## config.mk

```make
export PLATFORM = ihp-sg13g2
export DESIGN_NAME = fetch_unit_flat
export DESIGN_NICKNAME = d
export VERILOG_FILES = /design/src/rtl/fetch_unit_if.sv /design/src/rtl/fetch_unit.sv /design/src/flat_wrapper.sv
export SDC_FILE = /design/constraint.sdc
export NUM_CORES = 1
export LEC_CHECK = 0
export BUFFER_PORTS_ARGS = -buffer_cell sg13g2_buf_2
export CAP_MARGIN = 20
export CORE_AREA = 18 18 197 200
export CTS_CLUSTER_DIAMETER = 100
export DETAILED_ROUTE_END_ITERATION = 12
export DIE_AREA = 0 0 215 218
export PLACE_DENSITY = 0.73
export SLEW_MARGIN = 5
export SYNTH_ARGS = -nofsm -noshare
export SYNTH_HDL_FRONTEND = slang
export SYNTH_SLANG_ARGS = --single-unit
```

## constraint.sdc

```tcl
create_clock -name clk -period 5.5 [get_ports clk]
set_input_delay 1.1 -clock clk [delete_from_list [all_inputs] [get_ports clk]]
set_output_delay 1.1 -clock clk [all_outputs]
set_load 0.03 [all_outputs]
```

## src/rtl/fetch_unit_if.sv

```systemverilog
// Fetch unit bus bundle: redirect input, instruction-memory req/gnt/rvalid
// handshake and the valid/ready decoder handshake.
// master: the fetch unit. slave: the surrounding core/memory/decoder.
interface fetch_unit_if;
  // Redirect from execute
  logic        redirect_valid;
  logic [31:0] redirect_pc;

  // Instruction memory
  logic        imem_req;
  logic [31:0] imem_addr;
  logic        imem_gnt;
  logic        imem_rvalid;
  logic [31:0] imem_rdata;

  // Decoder side
  logic        instr_valid;
  logic        instr_ready;
  logic [31:0] instruction;
  logic [31:0] pc;

  modport master (
    input  redirect_valid,
    input  redirect_pc,
    output imem_req,
    output imem_addr,
    input  imem_gnt,
    input  imem_rvalid,
    input  imem_rdata,
    output instr_valid,
    input  instr_ready,
    output instruction,
    output pc
  );

  modport slave (
    output redirect_valid,
    output redirect_pc,
    input  imem_req,
    input  imem_addr,
    output imem_gnt,
    output imem_rvalid,
    output imem_rdata,
    input  instr_valid,
    output instr_ready,
    input  instruction,
    input  pc
  );
endinterface

```

## src/rtl/fetch_unit.sv

```systemverilog
// Instruction fetch stage: owns the fetch PC, issues one outstanding word request
// at a time, buffers responses with their PC in a small prefetch FIFO and presents
// the FIFO head to the decoder. Redirects flush the FIFO and restart fetch.
// Optional stall counter output enabled by defining FETCH_PERF_EN.
module fetch_unit #(
  parameter logic [31:0] RESET_PC   = 32'h0000_0000,
  parameter int unsigned FIFO_DEPTH = 2
) (
  input  logic         clk,
  input  logic         reset,
  fetch_unit_if.master bus
`ifdef FETCH_PERF_EN
  ,
  output logic [31:0]  fetch_stall_cnt
`endif
);

  localparam int unsigned PtrW = $clog2(FIFO_DEPTH);
  localparam int unsigned CntW = PtrW + 1;
  localparam logic [CntW-1:0] DepthCnt = CntW'(FIFO_DEPTH);
  localparam logic [31:0] ResetPcAligned = {RESET_PC[31:2], 2'b00};

  typedef enum logic [1:0] {
    StIdle,
    StReq,
    StWait,
    StDrop
  } state_e;

  state_e      state_q, state_d;
  logic [31:0] fetch_pc_q, fetch_pc_d;
  logic [31:0] req_pc_q, req_pc_d;

  // Prefetch buffer storage and bookkeeping
  logic [31:0]     fifo_instr_q [FIFO_DEPTH];
  logic [31:0]     fifo_pc_q    [FIFO_DEPTH];
  logic [PtrW-1:0] wr_ptr_q, wr_ptr_d;
  logic [PtrW-1:0] rd_ptr_q, rd_ptr_d;
  logic [CntW-1:0] count_q, count_d;

  logic        push;
  logic        pop;
  logic        instr_valid;
  logic [31:0] redirect_target;

  // Low two bits of the redirect target are don't-care
  logic unused_redirect_bits;
  assign unused_redirect_bits = ^bus.redirect_pc[1:0];

  assign redirect_target = {bus.redirect_pc[31:2], 2'b00};
  assign instr_valid     = (count_q != '0);

  // Redirect beats push and pop: stale data and the consumed head are both dropped
  assign push = (state_q == StWait) && bus.imem_rvalid && !bus.redirect_valid;
  assign pop  = instr_valid && bus.instr_ready && !bus.redirect_valid;

  // FIFO pointer and occupancy next-state
  always_comb begin
    wr_ptr_d = wr_ptr_q;
    rd_ptr_d = rd_ptr_q;
    count_d  = count_q;
    if (bus.redirect_valid) begin
      wr_ptr_d = '0;
      rd_ptr_d = '0;
      count_d  = '0;
    end else begin
      if (push) begin
        wr_ptr_d = wr_ptr_q + 1'b1;
      end
      if (pop) begin
        rd_ptr_d = rd_ptr_q + 1'b1;
      end
      count_d = count_q + CntW'(push) - CntW'(pop);
    end
  end

  // FIFO pointer and occupancy registers
  always_ff @(posedge clk or posedge reset) begin
    if (reset) begin
      wr_ptr_q <= '0;
      rd_ptr_q <= '0;
      count_q  <= '0;
    end else begin
      wr_ptr_q <= wr_ptr_d;
      rd_ptr_q <= rd_ptr_d;
      count_q  <= count_d;
    end
  end

  // FIFO storage; reset to zero so the head reads 0 out of reset
  always_ff @(posedge clk or posedge reset) begin
    if (reset) begin
      for (int i = 0; i < int'(FIFO_DEPTH); i++) begin
        fifo_instr_q[i] <= '0;
        fifo_pc_q[i]    <= '0;
      end
    end else if (push) begin
      fifo_instr_q[wr_ptr_q] <= bus.imem_rdata;
      fifo_pc_q[wr_ptr_q]    <= req_pc_q;
    end
  end

  // Fetch FSM next-state, fetch PC and request PC
  always_comb begin
    state_d    = state_q;
    fetch_pc_d = fetch_pc_q;
    req_pc_d   = req_pc_q;

    unique case (state_q)
      StIdle: begin
        if (count_q < DepthCnt) begin
          state_d = StReq;
        end
      end
      StReq: begin
        if (bus.imem_gnt) begin
          req_pc_d   = fetch_pc_q;
          fetch_pc_d = fetch_pc_q + 32'd4;
          state_d    = StWait;
        end
      end
      StWait: begin
        if (bus.imem_rvalid) begin
          state_d = (count_d < DepthCnt) ? StReq : StIdle;
        end
      end
      StDrop: begin
        if (bus.imem_rvalid) begin
          state_d = StReq;
        end
      end
      default: state_d = StIdle;
    endcase

    if (bus.redirect_valid) begin
      fetch_pc_d = redirect_target;
      // A response still owed by memory must be swallowed before refetching. If it
      // arrives in the redirect cycle itself, nothing is owed any more.
      if (((state_q == StWait) || (state_q == StDrop)) && !bus.imem_rvalid) begin
        state_d = StDrop;
      end else if ((state_q == StReq) && bus.imem_gnt) begin
        state_d = StDrop;
      end else begin
        state_d = StReq;
      end
    end
  end

  // Fetch FSM and PC registers
  always_ff @(posedge clk or posedge reset) begin
    if (reset) begin
      state_q    <= StIdle;
      fetch_pc_q <= ResetPcAligned;
      req_pc_q   <= ResetPcAligned;
    end else begin
      state_q    <= state_d;
      fetch_pc_q <= fetch_pc_d;
      req_pc_q   <= req_pc_d;
    end
  end

  assign bus.imem_req    = (state_q == StReq);
  assign bus.imem_addr   = fetch_pc_q;
  assign bus.instr_valid = instr_valid;
  assign bus.instruction = fifo_instr_q[rd_ptr_q];
  assign bus.pc          = fifo_pc_q[rd_ptr_q];

`ifdef FETCH_PERF_EN
  logic [31:0] stall_cnt_q;

  // Count cycles where the decoder is ready but has nothing to take
  always_ff @(posedge clk or posedge reset) begin
    if (reset) begin
      stall_cnt_q <= '0;
    end else if (bus.instr_ready && !instr_valid) begin
      stall_cnt_q <= stall_cnt_q + 32'd1;
    end
  end

  assign fetch_stall_cnt = stall_cnt_q;
`endif

endmodule

```

## src/flat_wrapper.sv

```systemverilog
// flat-port wrapper written by rule: the top's interface ports become plain ports
module fetch_unit_flat 
#(
  parameter logic [31:0] RESET_PC   = 32'h0000_0000,
  parameter int unsigned FIFO_DEPTH = 2
)
  (clk, reset, bus_redirect_valid, bus_redirect_pc, bus_imem_req, bus_imem_addr, bus_imem_gnt, bus_imem_rvalid, bus_imem_rdata, bus_instr_valid, bus_instr_ready, bus_instruction, bus_pc);
  fetch_unit_if bus_i ();
  input  logic clk;
  input  logic reset;
  input wire logic [$bits(bus_i.redirect_valid)-1:0] bus_redirect_valid;
  input wire logic [$bits(bus_i.redirect_pc)-1:0] bus_redirect_pc;
  output wire logic [$bits(bus_i.imem_req)-1:0] bus_imem_req;
  output wire logic [$bits(bus_i.imem_addr)-1:0] bus_imem_addr;
  input wire logic [$bits(bus_i.imem_gnt)-1:0] bus_imem_gnt;
  input wire logic [$bits(bus_i.imem_rvalid)-1:0] bus_imem_rvalid;
  input wire logic [$bits(bus_i.imem_rdata)-1:0] bus_imem_rdata;
  output wire logic [$bits(bus_i.instr_valid)-1:0] bus_instr_valid;
  input wire logic [$bits(bus_i.instr_ready)-1:0] bus_instr_ready;
  output wire logic [$bits(bus_i.instruction)-1:0] bus_instruction;
  output wire logic [$bits(bus_i.pc)-1:0] bus_pc;
  assign bus_i.redirect_valid = bus_redirect_valid;
  assign bus_i.redirect_pc = bus_redirect_pc;
  assign bus_imem_req = bus_i.imem_req;
  assign bus_imem_addr = bus_i.imem_addr;
  assign bus_i.imem_gnt = bus_imem_gnt;
  assign bus_i.imem_rvalid = bus_imem_rvalid;
  assign bus_i.imem_rdata = bus_imem_rdata;
  assign bus_instr_valid = bus_i.instr_valid;
  assign bus_i.instr_ready = bus_instr_ready;
  assign bus_instruction = bus_i.instruction;
  assign bus_pc = bus_i.pc;
  fetch_unit #(.RESET_PC(RESET_PC), .FIFO_DEPTH(FIFO_DEPTH)) u_core (.clk(clk), .reset(reset), .bus(bus_i));
endmodule
```

==> metrics, run 1 <==
total track usage 8.49%; tap cells 0; Vias per Instance between 6 and 7; GR Util Metal4 less than 1%; R2R Path Start u_core.state_q[1]; GPL Wtd Cong between 0.5 and 0.6; Die H about 220 um; max-fanout violation count 1; largest net degree at the start of global routing 17; largest cells by area after synthesis dfrbpq_1, mux2_1, xor2_1; area leader, netlist dfrbpq_1; global-route wire length before repair 46000 um; starting density of the core 49.4%; Crit path max-delay family buffers and inverters; MaxCap Viol Count 0; htree depth 5; multi-input logic area between 5000 and 6000 um^2; # DRC 0; Crit Path Class register to primary output; TritonCTS clock tree done; internal power between 3 and 4 mW; net switching power between 0.9 and 1 mW; # hold bufs at CTS 0; CTS sink count 190; Filler cells 1562; setup violators final 0; Mapped Cells 644; VDD IR max around 4300 uV; combinational share of power ~17%; grt Metal2 use 21.2%; port buffer count between 150 and 200; number of synthesized register bits 190; RSZ-0062 raised after global routing false; Max-slew headroom 83.6%; crit path launch type register; DR pass1 iterations 4; CP startpoint u_core.rd_ptr_q; CP max-delay cell buf_1; clock power share between 20 and 30%; Seq pwr share a little over half; Synth top cells by count mux2_1, dfrbpq_1, nand2_1, o21ai_1, buf_1; Clock Tree Root buf_8; total gr overflow 0; Area Overhead vs Synth 19.0%; FF-to-FF End u_core.fifo_instr_q[48]; R2R depth 6; Critical Path AT between 1.5 and 2 ns; Worst-Margin Slew 0.411 ns; Sw Share about a fifth; Worst EP required ~4.4 ns; Lkg Pwr between 900 and 1000 nW; PD cells approximately 240 nW/um^2; layout cell share with drive strength beyond 1 24.5%; Metal3 Use GR a little over an eighth; Routed Antenna Nets 0; Non-Filler Instances slightly below 900; CP max FO 8; synthesized area around 16000 um^2; Register Area between 9000 and 10000 um^2; Post-Route Utilization between 50% and 60%; final setup TNS 0 ns; top cell type's share of synthesized area 59.4%; detailed-route via count approximately 5700; Yosys Warn Count 1; Final nets ~950; outcome finished, violations left; reg-to-reg slack, setup 3.37 ns; most common cell in the netlist mux2_1; Core Area about 32000 um^2; Wirelength per Cell about 34 um; final critical-path share of the clock period 50.5%; initial antenna violation count 0; ANT cells 0; Clock Latency Late Sink 0.37 ns; fmax between 300 and 400 MHz; drt total wl 29900 um; cell depth of the worst setup path 5; Synth Flop Type dfrbpq_1; Slew Viols, Final 0; post_cts resized 0; Hold Violations, Final 0; post-synthesis cell type count 30; full die area 46900 um^2; failing checks max-fanout violations; busiest grt layer Metal2; most numerous cell on the critical path buf_1; placed cell area between 15000 and 20000 um^2; Min-Delay Path Class register to register; Clock Path Buffers 3; num rows 47; max incr delay on CP between 0.2 and 0.3 ns; Placed Instances between 800 and 900; Setup Skew 0.00674 ns; Worst Path Buf+Inv 4; detailed placer's ending HPWL around 23000 um; post-CTS setup buffer count 0; worst setup path end bus_instruction[15]; Final Critical Period between 2 and 3 ns; critical path capture point type primary output; register area share after synthesis just under 60%; Avg Inst Size Synth 24.3 um^2; DR iter-0 viols roughly 260; die width about 220 um; Final Power roughly 4.5 mW; fin area ~19000 um^2; Ports approximately 170; critical-path cell list buf_1 -> buf_1 -> buf_1 -> mux2_1 -> buf_2; clock slew at reported path FFs 0.03 ns; vias in the first global route approximately 6200; CTS buffer count approximately 50
worst min-delay path: cells and delay by family (launching register included):
family / cells / cell delay [ns]
AOI/OAI and AO/OA: 1 / 0.04
DFF: 1 / 0.18
and+or+nand+nor: 1 / 0.04
flip-flops by register name, summed over array words and instances, names as in the netlist:
register and flops:
u_core.rd_ptr_q 1, u_core.req_pc_q 30, u_core.fifo_instr_q 64, u_core.wr_ptr_q 1, u_core.count_q 2, u_core.state_q 2
u_core.fifo_pc_q 60, u_core.bus.imem_addr 30
placed cells by master (no fill, tap or decap):
cell type and count:
a21o_1 1, a21oi_1 1, a22oi_1 3, and2_1 4, and3_1 3, and4_1 5
and4_2 1, buf_1 76, buf_16 16, buf_2 161, buf_8 33, dfrbpq_1 190
inv_1 10, mux2_1 212, mux2_2 1, nand2_1 41, nand2_2 1, nand3_1 13
nand3b_1 2, nand4_1 15, nor2_1 10, nor2b_1 3, nor3_1 2, nor4_1 2
nor4_2 4, o21ai_1 33, or2_1 3, or4_1 4, tielo 4, xnor2_1 8
xor2_1 22
stage by stage:
step / hold WS [ns] / setup slack (ns)
3_5_place_dp: 0.289 / 2.45
3_3_place_gp: 0.289 / 2.50
4_1_cts: 0.296 / 2.68
5_1_grt: 0.324 / 2.58
2_1_floorplan: 0.273 / 0.968
6_report: 0.292 / 2.72
power groups by stage:
stage                     logic [mW]  registers, mW  clock network (mW)
after floorplan                0.526           2.41                   0
after global placement         0.767           2.41                   0
after detailed placement       0.779           2.43                   0
after CTS                      0.786           2.41                1.29
after global routing           0.828           2.44                1.35
final                          0.772           2.41                1.28
final cells by class:
cell class	instances	area share (%)
Clock buffer	49	8.06
Multi-Input combinational cell	394	30.8
Tie cell	4	0.156
Inverter	8	0.233
Sequential cell	190	49.9
Timing Repair Buffer	237	10.8
Clock inverter	2	0.0584
cells by family (layout without fill, tap and decap cells):
family                 count (synthesis)  count (layout)  synth area share, %
multiplexers                         213             213                 24.7
flip-flops                           190             190                 59.4
AND/OR/NAND/NOR                      113             113                 6.96
buffers and inverters                 59             296                 3.89
AO/OA/AOI/OAI                         38              38                 2.26
XOR/XNOR                              30              30                 2.78
other                                  1               4               0.0463
how the worst min path moves through the flow:
| stage | endpoint | from | depth (start not counted) |
|---|---|---|---|
| after floorplan | u_core.req_pc_q[26] | u_core.req_pc_q[26] | 2 |
| after global placement | u_core.req_pc_q[7] | u_core.req_pc_q[7] | 2 |
| after detailed placement | u_core.req_pc_q[7] | u_core.req_pc_q[7] | 2 |
| after CTS | u_core.req_pc_q[7] | u_core.req_pc_q[7] | 2 |
| after global routing | u_core.fifo_pc_q[39] | u_core.fifo_pc_q[39] | 1 |
| final | u_core.req_pc_q[7] | u_core.req_pc_q[7] | 2 |
per-layer routing:
layer / wire length [um] / share of wire, %
Metal2: 16300 / 54
Metal3: 13300 / 45
Metal4: 297 / 0.99
Metal5: 0 / 0
Note: power is estimated with default switching activity, not from simulation.
==> run 2, diff against run 1 <==
Settings changed: PLACE_DENSITY 0.73 to 0.76.
Clock period 5.5 ns to 2.3 ns, I/O delays scaled along.
==> run 2 against run 1 <==
The flow still finishes with violations (max-fanout violations). Total power up 140%. Combinational power up 140%. Core utilization up 0.28 points. Sequential power up 140%. Flip-flop and latch count unchanged. Die area unchanged. Wire length down 0.80%. Via count up 0.53%. Clock power up 140%. First-iteration DRC count up 27%.
==> metrics, run 2 (synthesized netlist as in run 1, its figures left out) <==
TritonCTS clock tree done; DR pass1 iterations 6; Register Area between 9000 and 10000 um^2; fmax 504 MHz; final setup TNS 0 ns; crit path launch type register; final critical-path share of the clock period between 80% and 90%; detailed-route via count between 5000 and 6000; length of routed Metal3 wiring around 13000 um; setup violators final 0; R2R depth 6; multi-input logic area 5750 um^2; RSZ-0062 raised after global routing false; Max-slew headroom 86.7%; DR iter-0 viols roughly 330; post-CTS setup buffer count 0; Most flops, register u_core.fifo_instr_q; Clock Latency Late Sink around 0.37 ns; most numerous cell on the critical path buf_2; max-fanout violation count 1; total gr overflow 0; Worst EP required 1.84 ns; Ports between 150 and 200; Final nets between 900 and 1000; Final Critical Period just under 2 ns; detailed placer's ending HPWL roughly 23000 um; starting density of the core around half; WHS around 0.25 ns; layout cell share with drive strength beyond 1 around a quarter; Highest Signal Layer Metal4; Crit Path Class register to primary output; GPL Wtd Cong around 0.54; Die H approximately 220 um; Core Area about 32000 um^2; Wirelength per Cell between 30 and 40 um; CP max FO 8; htree depth 5; Worst-Margin Slew 0.332 ns; Slew Viols, Final 0; Area Overhead vs Synth 19.6%; R2R Path Start u_core.state_q[1]; MaxCap Viol Count 0; CTS sink count 190; WL Metal2 about 16000 um; CP startpoint u_core.rd_ptr_q; worst setup path end bus_pc[17]; tap cells 0; CTS buffer count roughly 50; max FFs per register 64; PD cells between 500 and 600 nW/um^2; post_cts resized 0; Setup Skew 0.00788 ns; VDD IR max roughly 6000 uV; Clock Path Buffers 3; Filler cells about 1500; reg-to-reg slack, setup 0.59 ns; Cells on Worst Hold Path 2; commonest non-fill, non-tap cell in the layout mux2_1; port buffer count approximately 160; # hold bufs at CTS 0; Hold Violations, Final 0; Lkg Pwr approximately 960 nW; DR WL Metal4 just under 400 um; Min-Delay Path Class primary input to register; full die area between 40000 and 50000 um^2; vias in the first global route approximately 6200; FF-to-FF End u_core.fifo_instr_q[48]; largest net degree at the start of global routing 17; CP max-delay cell dfrbpq_1; critical-path cell list buf_2 -> buf_1 -> mux2_1 -> buf_2; most frequent cells in the layout mux2_1, dfrbpq_1, buf_2, buf_1, nand2_1; max incr delay on CP approximately 0.3 ns; Clock Tree Root buf_8; failing checks max-fanout violations; ANT cells 0; global-route wire length before repair roughly 46000 um; drt total wl approximately 30000 um; clock slew at reported path FFs about 0.030 ns; Routed Antenna Nets 0; critical path capture point type primary output; Vias per Instance approximately 6.4; num rows 47; largest registers u_core.fifo_instr_q (64), u_core.fifo_pc_q (60); total track usage under 10%; # DRC 0; Critical Path AT between 1.5 and 2 ns; initial antenna violation count 0; outcome finished, violations left; die width between 200 and 250 um
==> run 2: worst max-delay path: cells and delay by family, from the launching register on <==
kind,cells,cell delay [ns]
buffers and inverters,3,0.61
flip-flops,1,0.30
multiplexers,1,0.25
==> run 2: stage by stage <==
stage                     utilization, %  setup WS, ns  area (um^2)  power, mW  std cells
final                               59.1         0.317        18700       10.7        894
after global routing                59.1         0.201        18700       11.1        894
after CTS                           59.1         0.274        18700       10.7        894
after detailed placement            54.3         0.363        17200       7.67        843
after global placement              54.3         0.436        17200       7.60        843
after floorplan                        -         0.799        15700       6.98        647
==> run 2: cell type report <==
class | instances | area share (%)
Multi-Input combinational cell | 394 | 30.7
Clock buffer | 49 | 8.03
Inverter | 8 | 0.261
Clock inverter | 2 | 0.0581
Sequential cell | 190 | 49.7
Timing Repair Buffer | 247 | 11.2
Tie cell | 4 | 0.155
==> run 2: how the worst min path moves through the flow <==
stage / from / end / slack (ns)
6_report: bus_imem_rvalid / u_core.state_q[1] / 0.25
5_1_grt: bus_redirect_pc[2] / u_core.bus.imem_addr[2] / 0.23
4_1_cts: bus_redirect_pc[4] / u_core.bus.imem_addr[4] / 0.23
3_5_place_dp: u_core.req_pc_q[26] / u_core.req_pc_q[26] / 0.30
3_3_place_gp: u_core.req_pc_q[26] / u_core.req_pc_q[26] / 0.29
2_1_floorplan: u_core.req_pc_q[26] / u_core.req_pc_q[26] / 0.27
==> run 2: layer usage <==
layer   global-route usage [%]  vias up
Metal3                    13.3       91
Metal2                    21.2     2680
Metal5                       0        -
Metal1                       -     2930
Metal4                  0.0369        0
==> run 2: where the power goes <==
part           internal [mW]  switching [mW]  total, mW
logic                  0.882           0.966       1.85
clock network           2.07            1.00       3.07
registers               5.45           0.320       5.77
==> run 3, diff against run 2 <==
Settings changed: CORE_AREA 18 18 197 200 to 18 18 206 209, DIE_AREA 0 0 215 218 to 0 0 224 227, PLACE_DENSITY 0.76 to 0.7.
==> run 3 against run 2 <==
The flow still finishes with violations (max-fanout violations). Sequential share of layout area is essentially flat. Setup slack lost 0.013 ns. First-iteration DRC count shrank 41%. Wire length shrank 4.5%. Clock power is essentially flat. Clock skew shrank 0.0036 ns. Non-clock buffer count shrank 1. Critical path type unchanged. Critical endpoint is now bus_pc[7].
==> metrics, run 3 (synthesized netlist as in run 1, its figures left out) <==
CTS sink count 190; initial antenna violation count 0; critical path capture point type primary output; layout cell share with drive strength beyond 1 around a quarter; Hold Violations, Final 0; global-route wire length before repair 43700 um; failing checks max-fanout violations; total track usage between 7 and 8%; Vias per Instance roughly 6.1; final setup TNS 0 ns; crit path launch type register; htree depth 5; Routed Antenna Nets 0; num rows 50; Final Critical Period 2.00 ns; Final WS setup 0.304 ns; pre-CTS setup slack about 0.43 ns; Lkg Pwr about 1200 nW; die width approximately 220 um; tap cells 0; Core Area around 35000 um^2; Min-Delay Path Class primary input to register; CTS buffer count 49; port buffer count approximately 160; MaxCap Viol Count 0; Wirelength per Cell between 30 and 40 um; Filler cells ~1900; starting density of the core 44.2%; total gr overflow 0; Worst EP required 1.84 ns; length of routed Metal3 wiring 13100 um; Die H 227 um; most frequent cells in the layout mux2_1, dfrbpq_1, buf_2, buf_1, nand2_1; max-fanout violation count 1; DR WL Metal4 between 100 and 150 um; detailed placer's ending HPWL 21600 um; Clock Path Buffers 3; drt total wl 28300 um; detailed-route via count roughly 5500; vias in the first global route about 6100; # hold bufs at CTS 0; CP max FO 8; # DRC 0; WL Metal2 around 15000 um; post_cts resized 0; RSZ-0062 raised after global routing false; commonest non-fill, non-tap cell in the layout mux2_1; Clock Tree Root buf_8; Worst-Margin Slew between 0.3 and 0.4 ns; post-CTS setup buffer count 0; DR pass1 iterations 4; Setup Skew roughly 0.0043 ns; Clock Latency Late Sink about 0.36 ns; full die area between 50000 and 60000 um^2; Max-slew headroom between 80% and 90%; TritonCTS clock tree done; Crit Path Class register to primary output; Critical Path AT approximately 1.5 ns; Ports around 170; ANT cells 0; largest registers u_core.fifo_instr_q (64), u_core.fifo_pc_q (60); Most flops, register u_core.fifo_instr_q; Slew Viols, Final 0; PD cells 567 nW/um^2; clock slew at reported path FFs around 0.030 ns; Final nets between 900 and 1000; max FFs per register 64; largest net degree at the start of global routing 17; final critical-path share of the clock period between 80 and 90%; GPL Wtd Cong about 0.55; fmax between 500 and 600 MHz; DR iter-0 viols between 150 and 200; Area Overhead vs Synth 19.6%; VDD IR max approximately 6300 uV; outcome finished, violations left; setup violators final 0
run 3: final timing paths:
check	start	to	slack [ns]	depth (start not counted)
worst max register to register	u_core.state_q[1]	u_core.fifo_instr_q[9]	0.70	5
worst max-delay path	u_core.rd_ptr_q	bus_pc[7]	0.30	4
max in group asynchronous	reset	u_core.fifo_instr_q[46]	1.24	5
worst min-delay path	bus_redirect_pc[14]	u_core.bus.imem_addr[14]	0.26	3
worst min register to register	u_core.req_pc_q[7]	u_core.req_pc_q[7]	0.30	2
min in group asynchronous	reset	u_core.fifo_instr_q[47]	0.34	2
run 3: worst max-delay path, stage by stage, from the launching register on:
cell,delay [ns]
dfrbpq_1,0.33
buf_1,0.26
buf_1,0.24
mux2_1,0.22
buf_2,0.12
run 3: routing by layer:
metal	vias to the layer above	track usage, %	part of all wire (%)
Metal5	-	0	0
Metal2	2505	18.0	53
Metal4	0	0	0.47
Metal1	2925	-	-
Metal3	26	12.3	46
run 3: area by class of cell:
cell class	instances	area, um^2	area share, %
clock inverter	2	10.9	0.0581
multi-input combinational	394	5750	30.6
sequential	190	9310	49.6
inverter	8	49.0	0.261
timing repair buffer	246	2100	11.2
tie	4	29.0	0.155
clock buffer	49	1500	8.02
run 3: metrics by stage:
stage               util [%]  instances  area (um^2)  hold WS, ns  total power [mW]
finish                  52.9        893        18800        0.259              10.6
global route            52.9        893        18800        0.236              11.0
CTS                     52.9        893        18800        0.239              10.7
detailed placement      48.6        842        17200        0.297              7.64
global placement        48.6        842        17200        0.292              7.62
floorplan                  -        647        15700        0.273              6.98
run 3: report_power, final:
part	total [mW]	internal [mW]	switching, mW
logic	1.83	0.882	0.947
clock network	3.05	2.06	0.983
registers	5.75	5.45	0.301
total	10.6	8.39	2.23
